[src/rtl/fifo_rd_ctrl.sv]
// FIFO read controller: pops a fixed-latency FIFO into a 2-entry in-order
// output buffer and presents it on a valid/ready downstream port.
module fifo_rd_ctrl #(
  parameter int DATA_W = 10,
  parameter int CNT_W  = 8
) (
  input  logic              clk,
  input  logic              rst,
  input  logic              en,
  input  logic              fifo_empty,
  input  logic [DATA_W-1:0] fifo_data_out,
  output logic              fifo_rd_enb,
  input  logic              ready_in,
  output logic              valid_out,
  output logic [DATA_W-1:0] data_out,
  output logic [CNT_W-1:0]  rd_count
);

  localparam logic [1:0] S_EMPTY = 2'd0;
  localparam logic [1:0] S_ONE   = 2'd1;
  localparam logic [1:0] S_TWO   = 2'd2;

  logic [1:0]        occ_q, occ_d;
  logic              infl_q, infl_d;
  logic [DATA_W-1:0] head_q, head_d;
  logic [DATA_W-1:0] tail_q, tail_d;
  logic [CNT_W-1:0]  cnt_q, cnt_d;
  logic              xfer;
  logic [2:0]        occ_nxt;

  always_comb begin
    valid_out   = (occ_q != S_EMPTY);
    xfer        = valid_out & ready_in;
    occ_nxt     = {1'b0, occ_q} + {2'b00, infl_q} - {2'b00, xfer};
    // Only pop when the word it produces is guaranteed a buffer slot.
    fifo_rd_enb = rst & en & ~fifo_empty & (occ_nxt < 3'd2);
    occ_d       = occ_nxt[1:0];
    infl_d      = fifo_rd_enb;
    cnt_d       = cnt_q + CNT_W'(xfer);
    head_d      = head_q;
    tail_d      = tail_q;
    // tail is kept at 0 whenever it does not hold a word, so shifting it
    // into head also empties cleanly.
    case (occ_q)
      S_EMPTY: begin
        if (infl_q) head_d = fifo_data_out;
      end
      S_ONE: begin
        if (infl_q && xfer) head_d = fifo_data_out;
        else if (infl_q)    tail_d = fifo_data_out;
        else if (xfer)      head_d = '0;
      end
      S_TWO: begin
        if (xfer) begin
          head_d = tail_q;
          tail_d = infl_q ? fifo_data_out : '0;
        end
      end
      default: ;
    endcase
    data_out = head_q;
    rd_count = cnt_q;
  end

  always_ff @(posedge clk) begin
    if (!rst) begin
      occ_q  <= S_EMPTY;
      infl_q <= 1'b0;
      head_q <= '0;
      tail_q <= '0;
      cnt_q  <= '0;
    end else begin
      occ_q  <= occ_d;
      infl_q <= infl_d;
      head_q <= head_d;
      tail_q <= tail_d;
      cnt_q  <= cnt_d;
    end
  end

endmodule

[config.mk]
export PLATFORM = ihp-sg13g2
export DESIGN_NAME = fifo_rd_ctrl
export DESIGN_NICKNAME = d
export VERILOG_FILES = /design/src/rtl/fifo_rd_ctrl.sv
export SDC_FILE = /design/constraint.sdc
export NUM_CORES = 1
export LEC_CHECK = 0
export BUFFER_PORTS_ARGS = -buffer_cell sg13g2_buf_4
export CORE_ASPECT_RATIO = 0.7
export CORE_MARGIN = 20
export CORE_UTILIZATION = 30
export DETAILED_ROUTE_END_ITERATION = 10
export SLEW_MARGIN = 15
export SYNTH_ARGS = -nofsm -noshare
export SYNTH_HDL_FRONTEND = slang
export SYNTH_SLANG_ARGS = --single-unit
[constraint.sdc]
create_clock -name clk -period 1.73 [get_ports clk]
set_clock_uncertainty 0.1 [all_clocks]
set_input_delay 0.2595 -clock clk [delete_from_list [all_inputs] [get_ports clk]]
set_output_delay 0.2595 -clock clk [all_outputs]
set_load 0.005 [all_outputs]
[ihp-sg13g2_excerpts/config.mk]
# Some lines of ihp-sg13g2/config.mk
# The design's config.mk overrides what is set with ?=.
export DONT_USE_CELLS += \
sg13g2_lgcp_1 \
sg13g2_sighold \
sg13g2_slgcp_1 \
sg13g2_dfrbp_2
export CORE_MARGIN ?= 17.5
export PLACE_DENSITY ?= 0.65
export MIN_ROUTING_LAYER    ?= Metal2
export MAX_ROUTING_LAYER    ?= Metal5
[ihp-sg13g2_excerpts/tech.lef]
# Some lines of ihp-sg13g2/lef/sg13g2_tech.lef
LAYER Metal1
  TYPE ROUTING ;
  DIRECTION HORIZONTAL ;
  PITCH 0.42 ;
  WIDTH 0.16 ;
END Metal1
LAYER Metal2
  TYPE ROUTING ;
  DIRECTION VERTICAL ;
  PITCH 0.48 ;
  WIDTH 0.20 ;
END Metal2
LAYER Metal3
  TYPE ROUTING ;
  DIRECTION HORIZONTAL ;
  PITCH 0.42 ;
  WIDTH 0.20 ;
END Metal3
LAYER Metal4
  TYPE ROUTING ;
  DIRECTION VERTICAL ;
  PITCH 0.48 ;
  WIDTH 0.20 ;
END Metal4
LAYER Metal5
  TYPE ROUTING ;
  DIRECTION HORIZONTAL ;
  PITCH 0.42 ;
  WIDTH 0.20 ;
END Metal5
# Some lines of ihp-sg13g2/lef/sg13g2_stdcell.lef
SITE CoreSite
  CLASS CORE ;
  SIZE 0.48 BY 3.78 ;
END CoreSite
[ihp-sg13g2_excerpts/setRC.tcl]
# Some lines of ihp-sg13g2/setRC.tcl
# Resistance in kohm and capacitance in pF, per um of wire. Final timing uses extracted values instead.
set_layer_rc -layer Metal2 -resistance 2.53519E-03 -capacitance 1.69121E-04
set_layer_rc -layer Metal3 -resistance 1.54329E-03 -capacitance 1.82832E-04
set_layer_rc -layer Metal4 -resistance 6.31424E-04 -capacitance 1.66454E-04
set_layer_rc -layer Metal5 -resistance 6.84051E-04 -capacitance 8.57431E-05
set_wire_rc -signal -resistance 2.07259E-03 -capacitance 1.73072E-04
set_wire_rc -clock -resistance 2.48603E-03 -capacitance 1.44812E-04
[ihp-sg13g2_excerpts/cells.lib]
/* Excerpt of the cell library that the flow read, with its values unchanged. Cells: for some kinds
   of gate, the type with the most total area after synthesis (run 1). It also covers part of the
   worst setup path after layout (run 1). Some of that path's arcs have their delay table, with only
   the index points near the path's slews and loads. Of an arc's conditions, only those that set its
   delay on the path are kept. Other cells, attributes and tables are omitted. */
/* ihp-sg13g2/lib/sg13g2_stdcell_typ_1p20V_25C.lib */
library (sg13g2_stdcell_typ_1p20V_25C) {
  delay_model : table_lookup;
  capacitive_load_unit (1,pf);
  leakage_power_unit : "1pW";
  time_unit : "1ns";
  voltage_unit : "1V";
  input_threshold_pct_fall : 50;
  input_threshold_pct_rise : 50;
  nom_temperature : 25;
  nom_voltage : 1.2;
  output_threshold_pct_fall : 50;
  output_threshold_pct_rise : 50;
  slew_lower_threshold_pct_fall : 20;
  slew_lower_threshold_pct_rise : 20;
  slew_upper_threshold_pct_fall : 80;
  slew_upper_threshold_pct_rise : 80;
  operating_conditions (sg13g2_stdcell_typ_1p20V_25C) {
    process : 1;
    temperature : 25;
    voltage : 1.2;
  }
  lu_table_template (TIMING_DELAY_7x7ds1) {
    variable_1 : input_net_transition;
    variable_2 : total_output_net_capacitance;
  }
  cell (sg13g2_a21oi_1) {
    area : 9.072;
    pin (Y) {
      direction : "output";
      function : "!((A1*A2)+B1)";
      timing () {
        related_pin : "B1";
        timing_sense : negative_unate;
        timing_type : combinational;
        when : "(A1 * !A2)";
        cell_rise (TIMING_DELAY_7x7ds1) {
          index_1 ("0.0186, 0.0966");
          index_2 ("0.001, 0.0234, 0.039");
          values ( \
            "0.0442518, 0.177882, 0.26846", \
            "0.0714742, 0.213119, 0.303945" \
          );
        }
      }
    }
    pin (A1) {
      direction : "input";
      capacitance : 0.00301392;
      rise_capacitance : 0.00298592;
      fall_capacitance : 0.00304192;
    }
    pin (A2) {
      direction : "input";
      capacitance : 0.00304949;
      rise_capacitance : 0.00309582;
      fall_capacitance : 0.00300316;
    }
    pin (B1) {
      direction : "input";
      capacitance : 0.00287829;
      rise_capacitance : 0.0029488;
      fall_capacitance : 0.00280779;
    }
  }
  cell (sg13g2_buf_1) {
    area : 7.2576;
    pin (X) {
      direction : "output";
      function : "A";
      timing () {
        related_pin : "A";
        timing_sense : positive_unate;
        timing_type : combinational;
        cell_rise (TIMING_DELAY_7x7ds1) {
          index_1 ("0.0186, 0.0966");
          index_2 ("0.001, 0.0234");
          values ( \
            "0.0497009, 0.115315", \
            "0.0829743, 0.149228" \
          );
        }
      }
    }
    pin (A) {
      direction : "input";
      capacitance : 0.00226339;
      rise_capacitance : 0.00229273;
      fall_capacitance : 0.00223405;
    }
  }
  cell (sg13g2_dfrbpq_1) {
    area : 48.9888;
    cell_leakage_power : 510.516;
    pin (Q) {
      direction : "output";
      function : "IQ";
      timing () {
        related_pin : "CLK";
        timing_sense : non_unate;
        timing_type : rising_edge;
        cell_rise (TIMING_DELAY_7x7ds1) {
          index_1 ("0.0186, 0.0966, 0.174");
          index_2 ("0.001, 0.0234, 0.039");
          values ( \
            "0.156312, 0.221556, 0.264872", \
            "0.193883, 0.259702, 0.303134", \
            "0.219552, 0.28525, 0.328671" \
          );
        }
      }
    }
    pin (CLK) {
      direction : "input";
      capacitance : 0.00276968;
      rise_capacitance : 0.00296935;
      fall_capacitance : 0.00253673;
    }
    pin (D) {
      direction : "input";
      capacitance : 0.00141962;
      rise_capacitance : 0.00140953;
      fall_capacitance : 0.00142972;
    }
    pin (RESET_B) {
      direction : "input";
      capacitance : 0.00508666;
      rise_capacitance : 0.00509659;
      fall_capacitance : 0.00507838;
    }
    ff (IQ,IQN) {
      clear : "RESET_B'";
      clocked_on : "CLK";
      next_state : "D";
    }
  }
  cell (sg13g2_nand2_1) {
    area : 7.2576;
    cell_leakage_power : 81.2456;
    pin (Y) {
      direction : "output";
      function : "!(A*B)";
    }
    pin (A) {
      direction : "input";
      capacitance : 0.00288593;
      rise_capacitance : 0.00292764;
      fall_capacitance : 0.00284422;
    }
    pin (B) {
      direction : "input";
      capacitance : 0.00297812;
      rise_capacitance : 0.00309603;
      fall_capacitance : 0.0028602;
    }
  }
  cell (sg13g2_nor2b_1) {
    area : 9.072;
    pin (Y) {
      direction : "output";
      function : "!(A+!B_N)";
      timing () {
        related_pin : "B_N";
        timing_sense : positive_unate;
        timing_type : combinational;
        cell_rise (TIMING_DELAY_7x7ds1) {
          index_1 ("0.0966, 0.174, 0.3294");
          index_2 ("0.001, 0.0234");
          values ( \
            "0.105429, 0.236985", \
            "0.126989, 0.258726", \
            "0.15766, 0.290193" \
          );
        }
      }
    }
    pin (A) {
      direction : "input";
      capacitance : 0.00292348;
      rise_capacitance : 0.00299738;
      fall_capacitance : 0.00284958;
    }
    pin (B_N) {
      direction : "input";
      capacitance : 0.00226593;
      rise_capacitance : 0.00229613;
      fall_capacitance : 0.00223574;
    }
  }
  cell (sg13g2_nor3_1) {
    area : 9.072;
    pin (Y) {
      direction : "output";
      function : "!(A+B+C)";
      timing () {
        related_pin : "C";
        timing_sense : negative_unate;
        timing_type : combinational;
        cell_fall (TIMING_DELAY_7x7ds1) {
          index_1 ("0.0966, 0.174");
          index_2 ("0.001, 0.0234");
          values ( \
            "0.0474234, 0.119443", \
            "0.0598103, 0.153787" \
          );
        }
      }
    }
    pin (A) {
      direction : "input";
      capacitance : 0.00301098;
      rise_capacitance : 0.00297013;
      fall_capacitance : 0.00305182;
    }
    pin (B) {
      direction : "input";
      capacitance : 0.00302226;
      rise_capacitance : 0.00301265;
      fall_capacitance : 0.00303188;
    }
    pin (C) {
      direction : "input";
      capacitance : 0.00289876;
      rise_capacitance : 0.00297618;
      fall_capacitance : 0.00282134;
    }
  }
  cell (sg13g2_o21ai_1) {
    area : 9.072;
    cell_leakage_power : 126.64;
    pin (Y) {
      direction : "output";
      function : "!((A1+A2)*B1)";
    }
    pin (A1) {
      direction : "input";
      capacitance : 0.00337155;
      rise_capacitance : 0.00346418;
      fall_capacitance : 0.00327892;
    }
    pin (A2) {
      direction : "input";
      capacitance : 0.0033406;
      rise_capacitance : 0.00352754;
      fall_capacitance : 0.00315366;
    }
    pin (B1) {
      direction : "input";
      capacitance : 0.00320963;
      rise_capacitance : 0.00329962;
      fall_capacitance : 0.00311964;
    }
  }
}
# == After elaboration in Yosys (flattened, before gate mapping) ==
# Cells that the tools add are included.
# classes
bitwise,5
addsub,3
reduce_logical,7
eq_ne,8
n_lt_le_gt_ge,1
muxes,10
# op_table
operator,n
$mux W10,8
$pmux W10 S3,1
$pmux W10 S2,1
$add A8 B1 Y8,1
$ne A2 B2 Y1 const B,4
$ne A3 B3 Y1 const B,2
$reduce_and A5 Y1,1
$and A1 B1 Y1,4
$reduce_and A4 Y1,1
$reduce_bool A2 Y1,2
$add A2 B1 Y3,1
$lt A3 B2 Y1 const B,1
$reduce_bool A3 Y1,1
$sub A3 B1 Y3,1
$eq A2 B1 Y1 const B,1
$eq A2 B2 Y1 const B,1
$logic_not A2 Y1,1
$logic_and A1 B1 Y1,1
$not A1 Y1,1
# word_totals
input_bits,15
out_inout_bits,20
word_cells,39
regBits,31

# == Logic depth before layout (Yosys ltp) ==
# Gate-level depths: netlist (run 1).
# logic_depth
word_depth,6
ltp_mapped,6
mapped_depth_nobuf,4

# == Worst setup path before layout (run 1) ==
# No wires, ideal clock.
# synth_path
kind,input -> register
startpoint,in rst
endpoint,reg tail_q[1]
setup_ps,127
arrival_ps,748
setup_slack_ps,755
cell_stages,5
required_time_ps,1503
n_path_buf,1
path_cell_list,buf_2 inv_1 a21oi_2 nand3_1 o21ai_1
# synth_rtl
item,line_no,rtl
start: declaration,8,"input logic rst,"
end signal: assignment,76,tail_q <= tail_d;
end: declaration,26,"logic [DATA_W-1:0] tail_q, tail_d;"

# == Final worst setup path (run 1) ==
# layout_path
startpoint,reg occ_q[0]
endpoint,out fifo_rd_enb
# layout_between
elab_chain_len,5
elab_cells_between_ends,6
classes_between,add/sub (2); order compare (1); bitwise (2); reduce/logical (1)
# layout_lines
item,line_no,rtl
start: declaration,23,"logic [1:0] occ_q, occ_d;"
start signal: assignment,67,occ_q <= S_EMPTY;
start signal: assignment,73,occ_q <= occ_d;
branches (longest 2 deep; another with $add A2 B1 Y3),--,
$sub A3 B1 Y3 (*),34,"occ_nxt = {1'b0, occ_q} + {2'b00, infl_q} - {2'b00, xfer};"
$lt A3 B2 Y1 (*),36,fifo_rd_enb = rst & en & ~fifo_empty & (occ_nxt < 3'd2);
$and A1 B1 Y1 (*),36,
end: declaration,12,"output logic fifo_rd_enb,"
# Mark *: on every way between the ends.

# == The excerpt's cells in the synthesized netlist (run 1) ==
# synth_cell_usage
lib_cell,n,area_um2
dfrbpq_1,31,1518.7
o21ai_1,24,217.7
nand2_1,24,174.2
buf_1,5,36.3
nor2b_1,4,36.3
nor3_1,4,36.3
a21oi_1,3,27.2
other types (15),74,731.2
total,169,2777.8

# == Slew, load and delay along the final worst setup path (run 1) ==
# Loads are pin plus wire capacitance. Wire resistance can move a delay away from a plain table lookup.
# layout_launch
kind,register -> output
launch_clk_at_ns,0.2208
# layout_path_arcs
lib_cell,pins,edge_in_out,wire_delay_in_ns,input_transition_ns,load_pF,cell_delay_ns
dfrbpq_1,CLK->Q,rise->rise,0.0000,0.0390,0.0136,0.2028
buf_1,A->X,rise->rise,0.0000,0.0638,0.0224,0.1320
nor2b_1,B_N->Y,rise->rise,0.0001,0.0987,0.0130,0.1765
nor2_1,B->Y,rise->fall,0.0001,0.1229,0.0034,0.0559
a21oi_1,B1->Y,fall->rise,0.0000,0.0439,0.0140,0.1319
nor3_1,C->Y,rise->fall,0.0002,0.1394,0.0041,0.0660
buf_4,A->X,fall->fall,0.0000,0.0436,0.0080,0.0793
# layout_path_end
arrival_ns,1.0659
required_time_ns,1.3705
setup_slack_ns,0.3046

==> impl_metrics.env, run 1 <==
export IMPL_status="finished, final reports clean"
export IMPL_fin_crit_ps=1425
export IMPL_reg2reg_setup_slack_ps=430
export IMPL_fmax_mhz=701.6
export IMPL_critPathKind="reg2out"
export IMPL_cap_viol_max_count=0
export IMPL_synth_seq_area_share=0.5467
export IMPL_netlist_area_um2=2778
export IMPL_min_from="fifo_empty"
export IMPL_ys_warnings_count=1
export IMPL_antenna_found_initial=0
export IMPL_fin_setup_tns_ps=0
export IMPL_p_leak_nw=327.7
export IMPL_core_um2=8673
export IMPL_power_density_nw_per_um2=400.8
export IMPL_first_pass_iters=4
export IMPL_total_power_mw=1.449
export IMPL_min_path_cells=2
export IMPL_portBuffers=34
export IMPL_path_cells="buf_1 -> nor2b_1 -> nor2_1 -> a21oi_1 -> nor3_1 -> buf_4"
export IMPL_cts_hold_buffers_added=0
export IMPL_syn_inst=169
export IMPL_vias=1271
export IMPL_drtAntennaViolNets=0
export IMPL_relSlewSlack=0.8431
export IMPL_finish_net_count=261
export IMPL_grt_use_total=0.04070
export IMPL_grt_start_max_net_pins=9
export IMPL_irDropWorstVdd_mv=2.316
export IMPL_antenna_cells=0
export IMPL_hold_path_class="in2reg"
export IMPL_first_iter_violations=44
export IMPL_r2r_end="tail_q[8]"
export IMPL_wl_metal2_mm=2.658
export IMPL_wl_metal3_mm=2.358
export IMPL_p_clk_frac=0.244
export IMPL_drv_fanout=0
export IMPL_rsz0062_at_grt="false"
export IMPL_cts_resized=0
export IMPL_dieWidth_um=155.0
export IMPL_slowest_stage="dfrbpq_1"
export IMPL_p_switching_mw=0.2173
export IMPL_ys_seq_elements=31
export IMPL_clkTransAtPathRegs_ps=40
export IMPL_crit_fanout=6
export IMPL_final_setup_worst_slack_ps=304.6
export IMPL_synth_cell_type_count=22
export IMPL_r2r_start="infl_q"
export IMPL_p_sw_frac=0.1500
export IMPL_fp_dieArea_um2=18680
export IMPL_fin_crit_sh=0.8239
export IMPL_wl_mm=5.044
export IMPL_worst_pin_slew_ps=393.3
export IMPL_htree_levels=3
export IMPL_wl_per_cell_um=20.59
export IMPL_setup_viol=0
export IMPL_nWellTaps=0
export IMPL_whs_endpoint="infl_q"
export IMPL_p_comb_frac=0.065
export IMPL_die_h_um=120.5
export IMPL_vias_per_cell=5.188
export IMPL_drive_gt1_frac=0.1796
export IMPL_slowest_delay_ps=200
export IMPL_cts_setup_buffers=0
export IMPL_initial_core_util=0.3203
export IMPL_fillers=561
export IMPL_busiest_layer="Metal2"
export IMPL_grt_pass1_wl_mm=8.215
export IMPL_cts_made_buffers=9
export IMPL_row_count=20
export IMPL_drc=0
export IMPL_clock_path_buffers=2
export IMPL_gp_congestion=0.4745
export IMPL_root_buffer="buf_4"
export IMPL_power_frac_seq=0.691
export IMPL_yosysTopAreaCell="dfrbpq_1"
export IMPL_ys_top_cells_by_area="dfrbpq_1, o21ai_1, nand2_1"
export IMPL_tritoncts="built"
export IMPL_grtUsagemetal4=0
export IMPL_dr_wl_metal4_um=28
export IMPL_hold_viol_final=0
export IMPL_endpoint_kind="output port"
export IMPL_clock_sinks=31
export IMPL_dp_slack_ps=343.2
export IMPL_reg2regPathDepth=5
export IMPL_netlist_area_leader_share=0.5467
export IMPL_cp_data_arrival_time_ps=1070
export IMPL_clock_latency_ps=220
export IMPL_grtUsagemetal3=0.06678
export IMPL_io_pins=35
export IMPL_required_ps=1370
export IMPL_syn_to_final_growth_pct=30.11
export IMPL_grt_pass1_vias=1379
export IMPL_crit_path_start_kind="register"
export IMPL_dp_hpwl_mm=4.183
export IMPL_grt_overflow_total=0
export IMPL_slew_violations=0
export IMPL_syn_avg_cell_area_um2=16.44
export IMPL_gr_usage_metal2=0.1005
export IMPL_internal_power_mw=1.231
cells in the final DEF (no fill, tap or decap):
cell type  synthesis  final
tiehi              1     31
nand2_1           24     24
a221oi_1          10     10
nand3b_1           2      2
nand4_1            2      2
dfrbpq_1          31     31
and3_1             1      1
a21oi_1            3      3
o21ai_1           24     24
buf_1              5     13
inv_1             17     18
buf_4              0     43
nor4_1             4      4
nand2b_1           1      1
nor3_1             4      4
nor2b_1            4      4
nand3_1           11     11
or2_1              1      1
xnor2_1            8      8
nor2_1             9      9
a21oi_2            1      1
how the worst max path moves through the flow:
stage                     startpoint          end  slack, ps  depth (start not counted)
after global placement      ready_in    tail_q[1]        390                          6
after detailed placement    ready_in    tail_q[8]        340                          6
after floorplan                  rst    tail_q[1]        750                          5
after CTS                   occ_q[0]  fifo_rd_enb        280                          6
after global routing        occ_q[0]  fifo_rd_enb        180                          6
final                       occ_q[0]  fifo_rd_enb        300                          6
registers in the layout, indices dropped and copies added, names as in the netlist:
name and flops:
rd_count 8, data_out 10, occ_q 2, infl_q 1, tail_q 10
critical path: cells and delay by family, from the launching register on:
| family | cells | cell delay, ps |
|---|---|---|
| buffers and inverters | 2 | 210 |
| AO/OA/AOI/OAI | 1 | 130 |
| flip-flops | 1 | 200 |
| AND/OR/NAND/NOR | 3 | 310 |
metrics by stage:
stage	hold WS [ps]	util	cell area, um^2	cells
4_1_cts	57.83	0.4167	3614	245
6_report	71.30	0.4167	3614	245
3_3_place_gp	185.3	0.4010	3478	235
2_1_floorplan	173.8	-	2996	199
5_1_grt	47.11	0.4167	3614	245
3_5_place_dp	189.3	0.4010	3478	235
synthesized netlist by cell type:
cell	n
dfrbpq_1	31
nand2_1	24
o21ai_1	24
inv_1	17
nand3_1	11
a221oi_1	10
nor2_1	9
xnor2_1	8
buf_1	5
buf_2	5
nor2b_1	4
nor3_1	4
nor4_1	4
a21oi_1	3
nand3b_1	2
nand4_1	2
a21oi_2	1
and3_1	1
buf_8	1
nand2b_1	1
or2_1	1
tiehi	1
cells by family (layout without fill, tap and decap cells):
group / after synthesis / in the layout / share of synthesized area
buffers and inverters: 28 / 74 / 0.07120
AOI/OAI and AO/OA: 38 / 38 / 0.1457
xor gates and xnor gates: 8 / 8 / 0.04180
DFF: 31 / 31 / 0.5467
other: 1 / 31 / 0.002613
and+or+nand+nor: 63 / 63 / 0.1920
layout make-up:
type                    count  area, um^2  share of cell area
flip-flops and latches     31        1519              0.4202
multi-input cells         109        1054              0.2917
repair buffers             47       587.9              0.1627
tie cells                  31       225.0             0.06225
clock buffers               9       130.6             0.03614
inverters                  17       92.53             0.02560
clock inverters             1       5.443            0.001506
power groups by stage:
stage / Combinational [mW] / Sequential (mW) / Clock (mW)
5_1_grt: 0.107 / 1.00 / 0.395
3_3_place_gp: 0.0958 / 1.01 / 0
2_1_floorplan: 0.0413 / 1.01 / 0
6_report: 0.0942 / 1.00 / 0.354
4_1_cts: 0.0955 / 1.00 / 0.367
3_5_place_dp: 0.0953 / 1.01 / 0
routing by layer:
layer | share of wire | vias up
Metal5 | 0 | -
Metal4 | 0.0056 | 0
Metal3 | 0.47 | 6
Metal2 | 0.53 | 540
Metal1 | - | 725
No activity file was read; power rests on OpenSTA's default activity.
==> inputs of run 2 (changes only) <==
==> constraint.sdc (replaced) <==
create_clock -name clk -period 1.3 [get_ports clk]
set_clock_uncertainty 0.1 [all_clocks]
set_input_delay 0.195 -clock clk [delete_from_list [all_inputs] [get_ports clk]]
set_output_delay 0.195 -clock clk [all_outputs]
set_load 0.005 [all_outputs]
==> impl_metrics.env, run 2 (synthesis gave the netlist of run 1 again) <==
export IMPL_status="finished, final reports clean"
export IMPL_htree_levels=3
export IMPL_wl_per_cell_um=21.19
export IMPL_relSlewSlack=0.8475
export IMPL_dp_hpwl_mm=4.283
export IMPL_syn_to_final_growth_pct=33.38
export IMPL_slew_violations=0
export IMPL_irDropWorstVdd_mv=6.494
export IMPL_antenna_cells=0
export IMPL_nWellTaps=0
export IMPL_required_ps=1000
export IMPL_antenna_found_initial=0
export IMPL_final_cells=253
export IMPL_wl_mm=5.362
export IMPL_grt_pass1_vias=1455
export IMPL_fin_crit_sh=0.9274
export IMPL_die_h_um=120.5
export IMPL_placed_cells=240
export IMPL_core_um2=8673
export IMPL_fp_dieArea_um2=18680
export IMPL_grt_overflow_total=0
export IMPL_clock_latency_ps=220
export IMPL_busiest_layer="Metal2"
export IMPL_hold_path_class="in2reg"
export IMPL_final_common_cell="buf_4"
export IMPL_p_leak_nw=325.2
export IMPL_worst_pin_slew_ps=382.4
export IMPL_p_clk_frac=0.246
export IMPL_p_sw_frac=0.1540
export IMPL_dp_slack_ps=75.68
export IMPL_portBuffers=34
export IMPL_fillers=553
export IMPL_clock_path_buffers=2
export IMPL_power_frac_seq=0.686
export IMPL_p_switching_mw=0.2990
export IMPL_first_iter_violations=49
export IMPL_grtUsagemetal3=0.07167
export IMPL_vias_per_cell=5.249
export IMPL_drv_fanout=0
export IMPL_grt_use_total=0.04249
export IMPL_endpoint_kind="output port"
export IMPL_vias=1328
export IMPL_dieWidth_um=155.0
export IMPL_cp_data_arrival_time_ps=910
export IMPL_grt_pass1_wl_mm=8.553
export IMPL_first_pass_iters=4
export IMPL_total_power_mw=1.941
export IMPL_setup_viol=0
export IMPL_fin_crit_ps=1206
export IMPL_gr_usage_metal2=0.1023
export IMPL_drc=0
export IMPL_drive_gt1_frac=0.2016
export IMPL_p_comb_frac=0.067
export IMPL_crit_fanout=7
export IMPL_internal_power_mw=1.642
export IMPL_tritoncts="built"
export IMPL_grtUsagemetal4=0
export IMPL_critPathKind="reg2out"
export IMPL_multi_input_area_um2=1070
export IMPL_reg2reg_setup_slack_ps=100
export IMPL_gp_congestion=0.4802
export IMPL_clock_sinks=31
export IMPL_finish_net_count=269
export IMPL_final_cell_mix="buf_4, dfrbpq_1, tiehi"
export IMPL_crit_path_start_kind="register"
export IMPL_row_count=20
export IMPL_root_buffer="buf_4"
export IMPL_io_pins=35
export IMPL_whs_ps=35.83
export IMPL_cts_made_buffers=9
export IMPL_drtAntennaViolNets=0
export IMPL_hold_viol_final=0
export IMPL_fin_setup_tns_ps=0
export IMPL_clkTransAtPathRegs_ps=40
export IMPL_grt_start_max_net_pins=9
export IMPL_fmax_mhz=829.5
export IMPL_rsz0062_at_grt="false"
export IMPL_power_density_nw_per_um2=523.8
export IMPL_final_setup_worst_slack_ps=94.43
export IMPL_cap_viol_max_count=0
export IMPL_initial_core_util=0.3203
export IMPL_seqCellArea_um2=1519
-- run 2: changes by cell type in the layout (fill, tap and decap cells not counted), sizes merged --
cell         previous run  this run
buf                    56        63
dlygate4sd3             0         1
-- run 2: metal layers --
layer,wire length (um),share of wire,vias up
Metal4,33,0.0062,0
Metal1,-,-,740
Metal2,2808,0.52,584
Metal5,0,0,-
Metal3,2521,0.47,4
-- run 2: worst paths after layout --
path / start / endpoint / cells after the start
setup / recovery: occ_q[0] / fifo_rd_enb / 5
hold / removal: fifo_data_out[7] / tail_q[7] / 3
setup reg to reg: occ_q[0] / rd_count[6] / 5
hold reg to reg: tail_q[7] / tail_q[7] / 2
-- run 2: worst max-delay path, stage by stage (launching register included) --
cell,delay (ps)
dfrbpq_1,240
nor2b_2,150
nor2_1,40
a21oi_1,120
nor3_2,60
buf_4,80
-- run 2: what timing repair did --
action                                  CTS  global route
setup buffers                             0             2
hold buffers                              1             0
endpoints found under the setup margin    0            11
hold endpoints to repair                  1             0
resized for setup                         0             4
-- run 2: power groups by stage --
| stage | clock (mW) | combinational, mW | sequential [mW] |
|---|---|---|---|
| final | 0.478 | 0.131 | 1.33 |
| after global routing | 0.541 | 0.148 | 1.33 |
| after CTS | 0.494 | 0.129 | 1.33 |
| after detailed placement | 0 | 0.127 | 1.35 |
| after global placement | 0 | 0.128 | 1.35 |
| after floorplan | 0 | 0.0549 | 1.34 |
-- run 2: metrics by stage --
stage	instance area, um^2	utilization
after floorplan	2996	-
after global placement	3518	0.4056
after detailed placement	3518	0.4056
after CTS	3671	0.4232
after global routing	3705	0.4272
final	3705	0.4272
-- run 2: final cells by class --
class                      count  share of cell area
sequential                    31              0.4099
multi-input combinational    109              0.2889
timing repair buffer          55              0.1787
tie                           31             0.06072
clock buffer                   9             0.03526
inverter                      17             0.02498
clock inverter                 1            0.001469
==> inputs of run 3 (changes only) <==
--- a/config.mk
+++ b/config.mk
@@ -5,8 +5,8 @@
 export SDC_FILE = /design/constraint.sdc
 export NUM_CORES = 1
 export LEC_CHECK = 0
+export ABC_CLOCK_PERIOD_IN_PS = 1300
 export BUFFER_PORTS_ARGS = -buffer_cell sg13g2_buf_4
-export CORE_ASPECT_RATIO = 0.7
 export CORE_MARGIN = 20
 export CORE_UTILIZATION = 30
 export DETAILED_ROUTE_END_ITERATION = 10
==> impl_metrics.env, run 3 (synthesis gave the netlist of run 1 again) <==
export IMPL_crit_fanout=5
export IMPL_die_h_um=136.2
export IMPL_rsz0062_at_grt="true"
export IMPL_min_from="fifo_data_out[3]"
export IMPL_fin_setup_tns_ps=0
export IMPL_slew_violations=0
export IMPL_fin_crit_ps=1266
export IMPL_p_comb_frac=0.068
export IMPL_dr_wl_metal4_um=41
export IMPL_first_pass_iters=6
export IMPL_drtAntennaViolNets=0
export IMPL_first_iter_violations=131
export IMPL_dieWidth_um=136.2
export IMPL_nWellTaps=0
export IMPL_cts_made_buffers=9
export IMPL_reg2regPathDepth=5
export IMPL_grt_start_max_net_pins=9
export IMPL_status="finished, final reports clean"
export IMPL_worst_pin_slew_ps=186.1
export IMPL_grt_use_total=0.04245
export IMPL_grt_pass1_wl_mm=8.308
export IMPL_grtUsagemetal4=0
export IMPL_final_setup_worst_slack_ps=34.39
export IMPL_io_pins=35
export IMPL_critPathKind="reg2out"
export IMPL_fin_crit_sh=0.9735
export IMPL_crit_path_start_kind="register"
export IMPL_grt_pass1_vias=1331
export IMPL_placed_cells=237
export IMPL_row_count=24
export IMPL_wl_metal2_mm=3.136
export IMPL_vias_per_cell=5.143
export IMPL_clock_latency_ps=220
export IMPL_r2r_end="data_out[2]"
export IMPL_busiest_layer="Metal2"
export IMPL_cp_num_buf_inv=2
export IMPL_final_cell_mix="buf_4, tiehi, dfrbpq_1"
export IMPL_endpoint_kind="output port"
export IMPL_drv_fanout=0
export IMPL_dp_slack_ps=122.7
export IMPL_wl_per_cell_um=21.87
export IMPL_hold_viol_final=0
export IMPL_p_sw_frac=0.1574
export IMPL_irDropWorstVdd_mv=4.473
export IMPL_wl_mm=5.510
export IMPL_final_cells=252
export IMPL_utilization=0.4258
export IMPL_antenna_cells=0
export IMPL_path_cells="buf_2 -> o21ai_1 -> a21oi_2 -> nor3_2 -> buf_4"
export IMPL_crit_family="compound AO/OA/AOI/OAI gates"
export IMPL_drc=0
export IMPL_final_common_cell="buf_4"
export IMPL_relSlewSlack=0.9258
export IMPL_power_frac_seq=0.683
export IMPL_fmax_mhz=790.1
export IMPL_tritoncts="built"
export IMPL_clkTransAtPathRegs_ps=40
export IMPL_hold_path_class="in2reg"
export IMPL_place_area_um2=3493
export IMPL_drive_gt1_frac=0.2143
export IMPL_setup_viol=0
export IMPL_p_switching_mw=0.3069
export IMPL_vias=1296
export IMPL_min_path_cells=3
export IMPL_clock_sinks=31
export IMPL_internal_power_mw=1.643
export IMPL_required_ps=1000
export IMPL_syn_to_final_growth_pct=33.51
export IMPL_whs_endpoint="tail_q[3]"
export IMPL_dp_hpwl_mm=4.283
export IMPL_power_density_nw_per_um2=525.8
export IMPL_cap_viol_max_count=0
export IMPL_antenna_found_initial=0
export IMPL_cp_data_arrival_time_ps=970
export IMPL_finish_net_count=268
export IMPL_core_um2=8709
export IMPL_root_buffer="buf_4"
export IMPL_p_clk_frac=0.249
export IMPL_gr_usage_metal2=0.1113
export IMPL_grtUsagemetal3=0.06420
export IMPL_slowest_stage="dfrbpq_2"
export IMPL_wl_metal3_mm=2.332
export IMPL_grt_overflow_total=0
export IMPL_reg2reg_setup_slack_ps=140
export IMPL_finalInstanceArea_um2=3709
export IMPL_fp_dieArea_um2=18560
export IMPL_initial_core_util=0.3190
export IMPL_htree_levels=3
export IMPL_clock_path_buffers=2
export IMPL_gp_congestion=0.4756
export IMPL_slowest_delay_ps=210
export IMPL_portBuffers=34
export IMPL_p_leak_nw=327.6
export IMPL_r2r_start="infl_q"
[run 3: cell types whose count changed in the layout (fill, tap and decap cells not counted), sizes merged]
| cell | previous run | this run |
|---|---|---|
| buf | 63 | 62 |
[run 3: layer usage]
metal / vias to the layer above / share of wire
Metal5: - / 0
Metal4: 0 / 0.0074
Metal3: 14 / 0.42
Metal2: 545 / 0.57
Metal1: 737 / -
[run 3: how the worst max path moves through the flow]
| stage | start | end | slack [ps] | cells past startpoint |
|---|---|---|---|---|
| after floorplan | occ_q[0] | rd_count[7] | 330 | 5 |
| after global placement | occ_q[0] | rd_count[7] | 140 | 5 |
| after detailed placement | ready_in | data_out[2] | 120 | 6 |
| after CTS | occ_q[0] | fifo_rd_enb | 20 | 6 |
| after global routing | occ_q[0] | fifo_rd_enb | -40 | 5 |
| final | occ_q[0] | fifo_rd_enb | 30 | 5 |
[run 3: power by group through the flow]
| stage | Sequential (mW) | Combinational [mW] | Clock, mW |
|---|---|---|---|
| 6_report | 1.33 | 0.133 | 0.485 |
| 5_1_grt | 1.33 | 0.148 | 0.533 |
| 4_1_cts | 1.33 | 0.130 | 0.495 |
| 3_5_place_dp | 1.35 | 0.126 | 0 |
| 3_3_place_gp | 1.34 | 0.126 | 0 |
| 2_1_floorplan | 1.34 | 0.0549 | 0 |
[run 3: repair_timing]
| item | 4_1_cts | 5_1_grt |
|---|---|---|
| endpoints found under the hold margin | 1 | 0 |
| setup buffers | 0 | 4 |
| pin swaps | 0 | 3 |
| setup endpoints to repair | 1 | 3 |
| resized for setup | 3 | 5 |
| hold buffers | 1 | 0 |
[run 3: area by class of cell]
type | count | area (um^2)
clock buffers | 9 | 130.6
clock inverters | 1 | 5.443
fillers | 550 | 5000
inverters | 17 | 92.53
multi-input cells | 109 | 1080
flip-flops and latches | 31 | 1522
tie cells | 31 | 225.0
repair buffers | 54 | 653.2
[run 3: tightest hold or removal path: cells and delay by family]
kind / cells / cell delay [ps]
simple gates: 1 / 30
buf+inv: 1 / 60
compound gates: 1 / 40
[run 3: through the flow]
step,power (mW),hold WS (ps)
5_1_grt,2.014,28.16
6_report,1.950,42.03
4_1_cts,1.956,37.21
3_5_place_dp,1.472,193.6
3_3_place_gp,1.470,183.2
2_1_floorplan,1.399,153.7
